`src/rtl/ultrasonic_pkg.sv`:
```
// Shared constants and FSM encoding for the ultrasonic trigger/echo path.
package ultrasonic_pkg;

  localparam int unsigned DEF_CLK_HZ        = 50_000_000;
  localparam int unsigned DEF_CYCLES_PER_CM = 2900;
  localparam int unsigned DEF_MAX_CM        = 400;
  localparam int unsigned DEF_RISE_TIMEOUT  = 1_000_000;

  typedef enum logic [1:0] {
    ST_IDLE,
    ST_WAIT_RISE,
    ST_MEASURE,
    ST_DONE
  } echo_state_t;

endpackage

```
`src/rtl/echo_sync_edge.sv`:
```
// Two-flop synchroniser for the raw ECHO pin with registered rise/fall pulses.
module echo_sync_edge (
  input  logic clk,
  input  logic rst_n,
  input  logic echo,
  output logic rise,
  output logic fall
);

  logic sync1;
  logic sync2;

  // Both pulses trail the pin by the same two cycles, so widths are preserved.
  always_ff @(posedge clk or negedge rst_n) begin
    if (!rst_n) begin
      sync1 <= 1'b0;
      sync2 <= 1'b0;
      rise  <= 1'b0;
      fall  <= 1'b0;
    end else begin
      sync1 <= echo;
      sync2 <= sync1;
      rise  <= sync1 & ~sync2;
      fall  <= ~sync1 & sync2;
    end
  end

endmodule

```
`src/rtl/ultrasonic_echo_meter.sv`:
```
// Measures ECHO high time after each start and converts it to whole cm by
// counting CYCLES_PER_CM-cycle slices; flags no-echo timeout and over-range.
module ultrasonic_echo_meter
  import ultrasonic_pkg::*;
#(
  parameter int unsigned CYCLES_PER_CM = DEF_CYCLES_PER_CM,
  parameter int unsigned MAX_CM        = DEF_MAX_CM,
  parameter int unsigned RISE_TIMEOUT  = DEF_RISE_TIMEOUT,
  parameter int unsigned DIST_W        = 10
) (
  input  logic              clk,
  input  logic              rst_n,
  input  logic              start,
  input  logic              echo,
  output logic              busy,
  output logic              valid,
  output logic [DIST_W-1:0] distance_cm,
  output logic              timeout,
  output logic              overrange
);

  localparam int unsigned TMO_W = (RISE_TIMEOUT > 1) ? $clog2(RISE_TIMEOUT) : 1;
  localparam int unsigned PRE_W = (CYCLES_PER_CM > 1) ? $clog2(CYCLES_PER_CM) : 1;

  localparam logic [TMO_W-1:0]  TMO_LAST = TMO_W'(RISE_TIMEOUT - 1);
  localparam logic [PRE_W-1:0]  PRE_LAST = PRE_W'(CYCLES_PER_CM - 1);
  localparam logic [DIST_W-1:0] CM_MAX   = DIST_W'(MAX_CM);

  echo_state_t       state, state_next;
  logic [TMO_W-1:0]  tmo_cnt, tmo_next;
  logic [PRE_W-1:0]  pre_cnt, pre_next;
  logic [DIST_W-1:0] cm_cnt, cm_next;
  logic              rise, fall;
  logic              wrap;
  logic              load;
  logic [DIST_W-1:0] res_dist;
  logic              res_tmo;
  logic              res_ovr;

  echo_sync_edge u_sync (
    .clk   (clk),
    .rst_n (rst_n),
    .echo  (echo),
    .rise  (rise),
    .fall  (fall)
  );

  always_ff @(posedge clk or negedge rst_n) begin
    if (!rst_n) begin
      state   <= ST_IDLE;
      tmo_cnt <= '0;
      pre_cnt <= '0;
      cm_cnt  <= '0;
    end else begin
      state   <= state_next;
      tmo_cnt <= tmo_next;
      pre_cnt <= pre_next;
      cm_cnt  <= cm_next;
    end
  end

  always_comb begin
    state_next = state;
    tmo_next   = tmo_cnt;
    pre_next   = pre_cnt;
    cm_next    = cm_cnt;
    wrap       = 1'b0;
    load       = 1'b0;
    res_dist   = '0;
    res_tmo    = 1'b0;
    res_ovr    = 1'b0;
    case (state)
      ST_IDLE: begin
        if (start) begin
          state_next = ST_WAIT_RISE;
          tmo_next   = '0;
          pre_next   = '0;
          cm_next    = '0;
        end
      end
      ST_WAIT_RISE: begin
        tmo_next = tmo_cnt + 1'b1;
        if (rise) begin
          state_next = ST_MEASURE;
        end else if (tmo_cnt == TMO_LAST) begin
          state_next = ST_DONE;
          load       = 1'b1;
          res_tmo    = 1'b1;
        end
      end
      ST_MEASURE: begin
        // The fall cycle itself still counts, keeping the total equal to the high time.
        wrap     = (pre_cnt == PRE_LAST);
        pre_next = wrap ? '0 : pre_cnt + 1'b1;
        if (wrap && (cm_cnt != CM_MAX)) begin
          cm_next = cm_cnt + 1'b1;
        end
        if (fall) begin
          state_next = ST_DONE;
          load       = 1'b1;
          res_dist   = cm_next;
        end else if (wrap && (cm_cnt == CM_MAX)) begin
          state_next = ST_DONE;
          load       = 1'b1;
          res_dist   = CM_MAX;
          res_ovr    = 1'b1;
        end
      end
      ST_DONE: begin
        state_next = ST_IDLE;
      end
      default: begin
        state_next = ST_IDLE;
      end
    endcase
  end

  // Results are captured on entry to DONE, so valid is high exactly while in DONE.
  always_ff @(posedge clk or negedge rst_n) begin
    if (!rst_n) begin
      valid       <= 1'b0;
      distance_cm <= '0;
      timeout     <= 1'b0;
      overrange   <= 1'b0;
    end else begin
      valid <= load;
      if (load) begin
        distance_cm <= res_dist;
        timeout     <= res_tmo;
        overrange   <= res_ovr;
      end
    end
  end

  assign busy = (state != ST_IDLE);

endmodule
```
`config.mk`:
```
export PLATFORM = ihp-sg13g2
export DESIGN_NAME = ultrasonic_echo_meter
export DESIGN_NICKNAME = d
export VERILOG_FILES = /design/src/rtl/ultrasonic_pkg.sv /design/src/rtl/echo_sync_edge.sv /design/src/rtl/ultrasonic_echo_meter.sv
export SDC_FILE = /design/constraint.sdc
export NUM_CORES = 1
export LEC_CHECK = 0
export ABC_AREA = 1
export ABC_CLOCK_PERIOD_IN_PS = 3400
export BUFFER_PORTS_ARGS = -buffer_cell sg13g2_buf_2
export CORE_MARGIN = 20
export CORE_UTILIZATION = 55
export DETAILED_ROUTE_END_ITERATION = 16
export GPL_TIMING_DRIVEN = 0
export PLACE_DENSITY = 0.76
export SETUP_SLACK_MARGIN = 0.5
export SKIP_CTS_REPAIR_TIMING = 1
export SLEW_MARGIN = 40
export SYNTH_ARGS = -nofsm -noshare
export SYNTH_HDL_FRONTEND = slang
export SYNTH_HIERARCHICAL = 1
export SYNTH_SLANG_ARGS = --single-unit
export TNS_END_PERCENT = 1
```
`constraint.sdc`:
```
create_clock -name clk -period 3.4 [get_ports clk]
set_clock_uncertainty 0.15 [all_clocks]
set_input_delay 0.34 -clock clk [delete_from_list [all_inputs] [get_ports clk]]
set_output_delay 0.34 -clock clk [all_outputs]
set_load 0.05 [all_outputs]
```
==> impl_results.md, run 1 <==
- Setup crit start kind: flip-flop
- #FFs+latches synth: 61
- Overflow after GRT: 0
- Endpoints failing setup: 0
- Placer Congestion: 0.480
- CP Max Fanout: 4
- Slew Viols, Final: 0
- DP Cell Count: 413
- Dominant cell by count in the synthesized netlist: nand2_1
- Crit share post-route: 0.570
- Worst-margin pin slew: 0.235 ns
- Rows: 25
- Top-area cell type share of the netlist area: 0.542
- Die Wd: 140 um
- Post-Syn Area per Cell: 14.6 um2
- Seq/Total Area, Yosys: 0.542
- Area grow syn2layout: 12.7%
- Most frequent cell on the critical path: nand2_1
- H-tree levels: 4
- Worst setup EP type: flip-flop
- Final Hold Vio Count: 0
- CP Class: flip-flop to flip-flop
- Minimum clock period: 1.94 ns
- Antenna viol nets, final: 0
- Clock-pin slew on the worst setup and hold paths: 0.03 ns
- DR iter-0 viols: 142
- Drt pass-1 iters: 4
- CORE AREA: 9430 um2
- Worst Path Arrival: 2.00 ns
- Pwr per Cell Area: 326 nW/um2
- Largest cells by area after synthesis: dfrbpq_1 54%, nand2_1 9.6%, nor2_1 6.6%
- Port bufs: 17
- Clock Tree Buf Depth: 2
- Largest net degree at the start of global routing: 17
- Ports: 18
- Gr usage total: 0.0670
- Die area: 19600 um2
- Slowest cell on crit path: nand4_1
- CTS tree: built
- Final setup TNS: 0 ns
- First-pass GRT wire length: 14700 um
- Total number of vias: 2649
- Well Taps: 0
- Vias in the first global route: 2548
- Status: finished with violations
- Syn Std Cell Area: 5520 um2
- Yosys cell types: 26
- Crit path required time: 3.46 ns
- Max Clock Freq: 516 MHz
- Share of post-route cells with drive strength above 1: 0.111
- Avg WL per Cell: 21.0 um
- Worst slew margin: 0.906
- HPWL after DPL: 7010 um
- Sink Count: 61
- Root Driver: buf_4
- Max-fanout violation count: 1
- DRT Wirelength: 9110 um
- Synth area leader: dfrbpq_1
- Yosys warnings: 4
- N_diodes: 0
- Finished Cell Area: 6220 um2
- Synth cell count leaders: 73 x nand2_1, 61 x dfrbpq_1, 61 x inv_1, 50 x nor2_1, 27 x o21ai_1
- Tightest Hold Check Type: flip-flop to flip-flop
- Insertion delay to the later sink of the worst-skew pair: 0.33 ns
- Top_reg_cell synth: dfrbpq_1
- Final #Nets: 437
- Die Y-Extent: 140 um
- Via density: 6.10
- Final Non-Filler Cells: 434
- Post-synthesis cell count: 379
- Drt drc: 0
- Failing checks: fanout limit
- TritonCTS Buffers: 17
- Syn Nets: 383
- Leakage: 230 nW
- Design Power: 0.00203 W
- RSZ-0062 raised after global routing: no
- Critical path's largest stage delay: 0.23 ns
- Util after Layout: 0.659
- Initial antenna violation count: 0
- Max-Cap Viols: 0
- Max VDD drop: 0.00328 V
- Initial Util: 0.585
- Crit path cell chain: nand2_1 -> nor2_1 -> nand3_1 -> nor2_1 -> nand4_1 -> nor3_2 -> nand4_1 -> nand2_1 -> nand3_1 -> nand2_1 -> nand2_1 -> nand2_1
- Cell Area, Placed: 5800 um2
power breakdown:
group / internal [W] / switching, W
Sequential: 0.00109 / 0.0000336
Clock: 0.000356 / 0.000196
Combinational: 0.0000949 / 0.000256
Total: 0.00155 / 0.000485
layout make-up:
class | count | area, um2
fill | 483 | 3220
sequential | 61 | 2990
multi-input combinational | 250 | 2150
clock buffer | 17 | 392
inverter | 64 | 354
timing repair buffer | 35 | 294
buffer | 4 | 29.0
clock inverter | 3 | 16.3
final timing paths:
check	startpoint	end	slack, ns	cells after the start
setup / recovery	pre_cnt[9]$_DFFE_PN0P_	distance_cm[8]$_DFFE_PN0P_	1.46	12
hold / removal	u_sync/sync1$_DFF_PN0_	u_sync/sync2$_DFF_PN0_	0.09	0
setup reg to reg	pre_cnt[9]$_DFFE_PN0P_	distance_cm[8]$_DFFE_PN0P_	1.46	12
hold reg to reg	u_sync/sync1$_DFF_PN0_	u_sync/sync2$_DFF_PN0_	0.09	0
max in group asynchronous	rst_n	distance_cm[1]$_DFFE_PN0P_	2.22	5
min in group asynchronous	rst_n	distance_cm[3]$_DFFE_PN0P_	0.32	3
worst max-delay path, delay by kind of cell, from the launching register on:
| kind | cells | cell delay, ns |
|---|---|---|
| simple gates | 12 | 1.47 |
| flops | 1 | 0.21 |
kinds of logic (layout without fill, tap and decap cells):
family                    count (synthesis)  after routing  synth area share
buffers and inverters                    68            123            0.0694
and+or+nand+nor                         203            203             0.307
xor gates and xnor gates                  1              1           0.00263
DFF                                      61             61             0.542
AOI/OAI and AO/OA                        46             46            0.0792
cell usage in the layout, fill, tap and decap left out, types with 2 or more instances in the layout:
master and instances:
a21oi_1 14, nor3_1 20, nor2_2 6, nor2_1 50
buf_8 16, nand4_1 11, inv_1 64, buf_1 21
inv_2 3, nand2_1 73, buf_2 17, nor2b_1 2
a21o_1 2, a221oi_1 2, dfrbpq_1 61, nor4_1 2
nand2b_1 5, o21ai_1 27, nand3b_1 2, nand3_1 26
stage by stage:
step,hold slack [ns],setup WS (ns)
after CTS,-0.0663,1.47
after global routing,0.104,1.31
after floorplan,0.0719,1.80
after global placement,0.0780,1.55
after detailed placement,0.0841,1.49
final,0.0907,1.46
sequential cells by signal, indices dropped and copies added (netlist names):
signal        flops
distance_cm      10
state             2
u_sync/rise       1
u_sync/fall       1
valid             1
u_sync/sync2      1
timeout           1
tmo_cnt          20
cm_cnt           10
overrange         1
pre_cnt          12
u_sync/sync1      1
metal layers:
| metal | wire [um] | GRT usage |
|---|---|---|
| Metal5 | 0 | 0 |
| Metal4 | 343 | 0 |
| Metal3 | 3920 | 0.106 |
| Metal2 | 4860 | 0.170 |
(Power assumes the default switching activity.)
==> inputs of run 2 (changes only) <==
ABC_CLOCK_PERIOD_IN_PS = 1800   (was 3400)
clock period = 1.8 ns   (was 3.4 ns; I/O delays follow)
==> run 2 against run 1 <==
Effect of this change: the run still ends with fanout limit unresolved; die area unchanged; non-clock buffer count increased by 15; routed wire length increased by 8.1%; clock power increased by 90%; sequential cell count unchanged; global-route usage increased by 0.21 points; worst hold slack got worse by 0.036 ns; fmax increased by 9.0%; worst setup slack got worse by 1.4 ns; largest power group unchanged; largest cell class unchanged; design area increased by 4.3%.
==> impl_results.md, run 2 (synthesized netlist as in run 1, its figures left out) <==
- Endpoints failing setup: 0
- # fillers: 459
- Setup crit start kind: flip-flop
- Worst slew margin: 0.905
- Die Wd: 140 um
- N_diodes: 0
- Rows: 25
- Slowest cell on crit path: dfrbpq_2
- DR iter-0 viols: 184
- Commonest non-fill, non-tap cell in the layout: nand2_1
- Well Taps: 0
- TritonCTS Buffers: 17
- Overflow after GRT: 0
- Worst-margin pin slew: 0.237 ns
- Final setup TNS: 0 ns
- Clock Tree Buf Depth: 2
- WP buf/inv: 1
- Clock-pin slew on the worst setup and hold paths: 0.03 ns
- CP delay by family, top: simple AND/OR/NAND/NOR gates
- First-pass GRT wire length: 15100 um
- Share of post-route cells with drive strength above 1: 0.209
- CP Max Fanout: 4
- Critical path's largest stage delay: 0.19 ns
- Gr usage total: 0.0691
- DRT Wirelength: 9860 um
- Finished Cell Area: 6490 um2
- Total number of vias: 2685
- Die area: 19600 um2
- Util after Layout: 0.688
- Reg with most FFs: tmo_cnt
- Worst setup EP type: flip-flop
- Final Hold Vio Count: 0
- Vias in the first global route: 2560
- Pwr per Cell Area: 603 nW/um2
- Max-fanout violation count: 1
- Tightest Hold Check Type: primary input to flip-flop
- Avg WL per Cell: 21.9 um
- Most frequent cells in the layout: 64 x nand2_1, 54 x inv_1, 54 x dfrbpq_1, 42 x nor2_1, 30 x buf_1
- Design Power: 0.00391 W
- Most frequent cell on the critical path: nor2_2
- Drt drc: 0
- Crit share post-route: 0.987
- Max Clock Freq: 563 MHz
- Max FFs per register: 20
- H-tree levels: 4
- Minimum clock period: 1.78 ns
- HPWL after DPL: 7090 um
- Cell Area, Placed: 5800 um2
- Antenna viol nets, final: 0
- Metal3 wire length: 4020 um
- Initial antenna violation count: 0
- CORE AREA: 9430 um2
- Root Driver: buf_4
- Port bufs: 17
- Leakage: 221 nW
- Status: finished with violations
- Largest net degree at the start of global routing: 17
- Ports: 18
- Sink Count: 61
- Failing checks: fanout limit
- Final #Nets: 452
- Slew Viols, Final: 0
- Max VDD drop: 0.0103 V
- Initial Util: 0.585
- Metal2 wire length: 5440 um
- Via density: 5.98
- Regs by FF count: tmo_cnt: 20 flops, pre_cnt: 12 flops
- Metal4 WL: 390 um
- Drt pass-1 iters: 4
- Crit path required time: 1.86 ns
- RSZ-0062 raised after global routing: yes
- Worst Path Arrival: 1.84 ns
- Crit path cell chain: nand2_2 -> nor2_2 -> nand3_1 -> nor2b_2 -> nand3_1 -> nor2_2 -> nand4_1 -> buf_2 -> nor2_2 -> nand3_1 -> nand2b_2 -> nor2_2 -> nor2_2 -> nor2_2
- Max-Cap Viols: 0
- Insertion delay to the later sink of the worst-skew pair: 0.33 ns
- Area grow syn2layout: 17.6%
- CTS tree: built
- Die Y-Extent: 140 um
- Placer Congestion: 0.477
- CP Class: flip-flop to flip-flop
## run 2: changes by cell type in the layout (fill, tap and decap cells not counted), moves of 3 or more
cell,previous run,this run
buf_1,21,30
buf_2,17,21
dfrbpq_1,61,54
dfrbpq_2,0,7
inv_1,64,54
inv_2,3,13
nand2_1,73,64
nand2_2,1,10
nor2_1,50,42
nor2_2,6,14
nor3_1,20,17
nor3_2,1,4
## run 2: layout make-up
type | instances | area [um2] | share of cell area
timing repair buffer | 50 | 425 | 0.0654
sequential | 61 | 3000 | 0.462
multi-input combinational | 250 | 2260 | 0.347
clock inverter | 3 | 16.3 | 0.00252
clock buffer | 17 | 392 | 0.0604
buffer | 4 | 29.0 | 0.00447
inverter | 64 | 372 | 0.0573
## run 2: power by group
group / internal (W) / switching, W
logic: 0.000206 / 0.000509
clock network: 0.000673 / 0.000378
registers: 0.00208 / 0.0000742
## run 2: path summary, 6_finish.rpt
kind / cells past startpoint / slack [ns] / to / startpoint
worst max register to register: 14 / 0.02 / tmo_cnt[19]$_DFFE_PN0P_ / tmo_cnt[0]$_DFFE_PN0P_
worst min register to register: 0 / 0.09 / u_sync/sync2$_DFF_PN0_ / u_sync/sync1$_DFF_PN0_
min in group asynchronous: 3 / 0.20 / distance_cm[3]$_DFFE_PN0P_ / rst_n
worst min-delay path: 4 / 0.06 / pre_cnt[5]$_DFFE_PN0P_ / start
max in group asynchronous: 5 / 0.75 / cm_cnt[0]$_DFFE_PN0P_ / rst_n
worst max-delay path: 14 / 0.02 / tmo_cnt[19]$_DFFE_PN0P_ / tmo_cnt[0]$_DFFE_PN0P_
## run 2: layer usage
metal   share of wire  track usage
Metal2           0.55        0.182
Metal3           0.41        0.103
Metal4          0.040     0.000955
Metal5              0            0
## run 2: worst reg2reg max path: stages, from the launching register on
cell and delay, ns:
dfrbpq_2 0.19, nand2_2 0.06, nor2_2 0.07, nand3_1 0.11, nor2b_2 0.11, nand3_1 0.16, nor2_2 0.10, nand4_1 0.09
buf_2 0.11, nor2_2 0.06, nand3_1 0.12, nand2b_2 0.16, nor2_2 0.07, nor2_2 0.04, nor2_2 0.05
## run 2: metrics by stage
step                      cells  worst slack, ns  hold slack [ns]
after floorplan             379            0.201           0.0622
after global placement      396          -0.0461           0.0777
final                       449           0.0238           0.0552
after global routing        449          -0.0898           0.0628
after detailed placement    413          -0.0581           0.0878
after CTS                   433          -0.0814           -0.229
==> inputs of run 3 (changes only) <==
RECOVER_POWER = 100   (was default)
==> run 3 against run 2 <==
Effect of this change: the run still ends with fanout limit unresolved; critical path depth did not move; worst setup slack got worse by 0.012 ns; non-clock buffer count is the same; worst hold slack worse by 0.011 ns.
==> impl_results.md, run 3 (synthesized netlist as in run 1, its figures left out) <==
- Setup crit start kind: flip-flop
- Worst Path Arrival: 1.85 ns
- Minimum clock period: 1.79 ns
- Finished Cell Area: 6460 um2
- Drt pass-1 iters: 4
- Drt drc: 0
- Cell Area, Placed: 5800 um2
- Status: finished with violations
- Via density: 5.96
- Area grow syn2layout: 17.0%
- Port bufs: 17
- Share of post-route cells with drive strength above 1: 0.171
- Max-Cap Viols: 0
- RSZ-0062 raised after global routing: yes
- Slew Viols, Final: 0
- Overflow after GRT: 0
- Pwr per Cell Area: 605 nW/um2
- Max Clock Freq: 559 MHz
- Placer Congestion: 0.477
- Regs by FF count: tmo_cnt: 20 flops, pre_cnt: 12 flops
- Crit path required time: 1.86 ns
- Clock-pin slew on the worst setup and hold paths: 0.03 ns
- Initial Util: 0.585
- Vias in the first global route: 2560
- HPWL after DPL: 7090 um
- Worst-margin pin slew: 0.230 ns
- Die Wd: 140 um
- Final #Nets: 452
- Initial antenna violation count: 0
- Failing checks: fanout limit
- First-pass GRT wire length: 15100 um
- Reg with most FFs: tmo_cnt
- Worst slew margin: 0.908
- DR iter-0 viols: 226
- Largest net degree at the start of global routing: 17
- CP Class: flip-flop to flip-flop
- FF-to-FF Start: tmo_cnt[0]$_DFFE_PN0P_
- Die area: 19600 um2
- Total number of vias: 2678
- CP Max Fanout: 4
- Register-to-register setup slack: 0.01 ns
- CTS tree: built
- Crit share post-route: 0.993
- Final Hold Vio Count: 0
- Avg WL per Cell: 22.0 um
- Crit path from: tmo_cnt[0]$_DFFE_PN0P_
- Gr usage total: 0.0691
- Max-fanout violation count: 1
- TritonCTS Buffers: 17
- Hold slack: 0.0438 ns
- NetSw: 0.000962 W
- H-tree levels: 4
- Reg power frac: 0.550
- Tightest Hold Check Type: primary input to flip-flop
- Max VDD drop: 0.0104 V
- Most frequent cells in the layout: 65 x nand2_1, 56 x inv_1, 54 x dfrbpq_1, 44 x buf_1, 42 x nor2_1
- Commonest non-fill, non-tap cell in the layout: nand2_1
- Crit path to: tmo_cnt[19]$_DFFE_PN0P_
- Worst setup EP type: flip-flop
- Reg2reg path depth: 14
- FF-to-FF End: tmo_cnt[19]$_DFFE_PN0P_
- Ports: 18
- Antenna viol nets, final: 0
- Insertion delay to the later sink of the worst-skew pair: 0.33 ns
- Clock Tree Buf Depth: 2
- Die Y-Extent: 140 um
- Combinational share of power: 0.180
- Leakage: 220 nW
- N_diodes: 0
- CORE AREA: 9430 um2
- Root Driver: buf_4
- Endpoints failing setup: 0
- DRT Wirelength: 9890 um
- Max FFs per register: 20
- Sw Share: 0.246
- Sink Count: 61
- Well Taps: 0
- Power Internal: 0.00294 W
- Rows: 25
- Clk pwr share: 0.270
run 3: worst min path at each step:
stage / startpoint / cells past startpoint / slack [ns] / endpoint
2_1_floorplan: echo / 0 / 0.06 / u_sync/sync1$_DFF_PN0_
5_1_grt: start / 4 / 0.06 / pre_cnt[5]$_DFFE_PN0P_
3_3_place_gp: u_sync/sync1$_DFF_PN0_ / 0 / 0.08 / u_sync/sync2$_DFF_PN0_
4_1_cts: echo / 1 / -0.23 / u_sync/sync1$_DFF_PN0_
3_5_place_dp: u_sync/sync1$_DFF_PN0_ / 0 / 0.09 / u_sync/sync2$_DFF_PN0_
6_report: start / 4 / 0.04 / pre_cnt[5]$_DFFE_PN0P_
run 3: area by class of cell:
cell class | instances | area [um2]
Fill cell | 465 | 2980
Sequential cell | 61 | 3000
Multi-Input combinational cell | 250 | 2250
Clock inverter | 3 | 16.3
Clock buffer | 17 | 392
Timing Repair Buffer | 50 | 399
Inverter | 64 | 368
Buffer | 4 | 29.0
run 3: power by group through the flow:
| stage | logic [W] | clock network (W) | registers, W |
|---|---|---|---|
| after floorplan | 0.000372 | 0 | 0.00220 |
| after global placement | 0.000612 | 0 | 0.00214 |
| after detailed placement | 0.000667 | 0 | 0.00215 |
| after CTS | 0.000668 | 0.00107 | 0.00213 |
| after global routing | 0.000772 | 0.00112 | 0.00216 |
| final | 0.000703 | 0.00105 | 0.00215 |
run 3: per-stage QoR:
step | util | total power, W | TNS [ns] | cells | worst slack [ns]
6_report | 0.684 | 0.00391 | 0 | 449 | 0.0122
5_1_grt | 0.684 | 0.00405 | -0.149 | 449 | -0.0898
4_1_cts | 0.658 | 0.00387 | -0.184 | 433 | -0.0814
3_5_place_dp | 0.614 | 0.00281 | -0.113 | 413 | -0.0581
3_3_place_gp | 0.601 | 0.00275 | -0.0783 | 396 | -0.0461
2_1_floorplan | - | 0.00257 | 0 | 379 | 0.201
run 3: worst max-delay path, stage by stage (launching register included):
cell	delay, ns
dfrbpq_2	0.19
nand2_2	0.06
nor2_2	0.07
nand3_1	0.11
nor2b_2	0.11
nand3_1	0.16
nor2_2	0.10
nand4_1	0.10
buf_2	0.12
nor2_2	0.06
nand3_1	0.12
nand2b_2	0.16
nor2_2	0.07
nor2_2	0.04
nor2_2	0.05
run 3: layer usage:
layer	wire, um	track usage	vias up
Metal4	414	0.000955	0
Metal1	-	-	1411
Metal2	5510	0.182	1190
Metal3	3970	0.103	77
Metal5	0	0	-
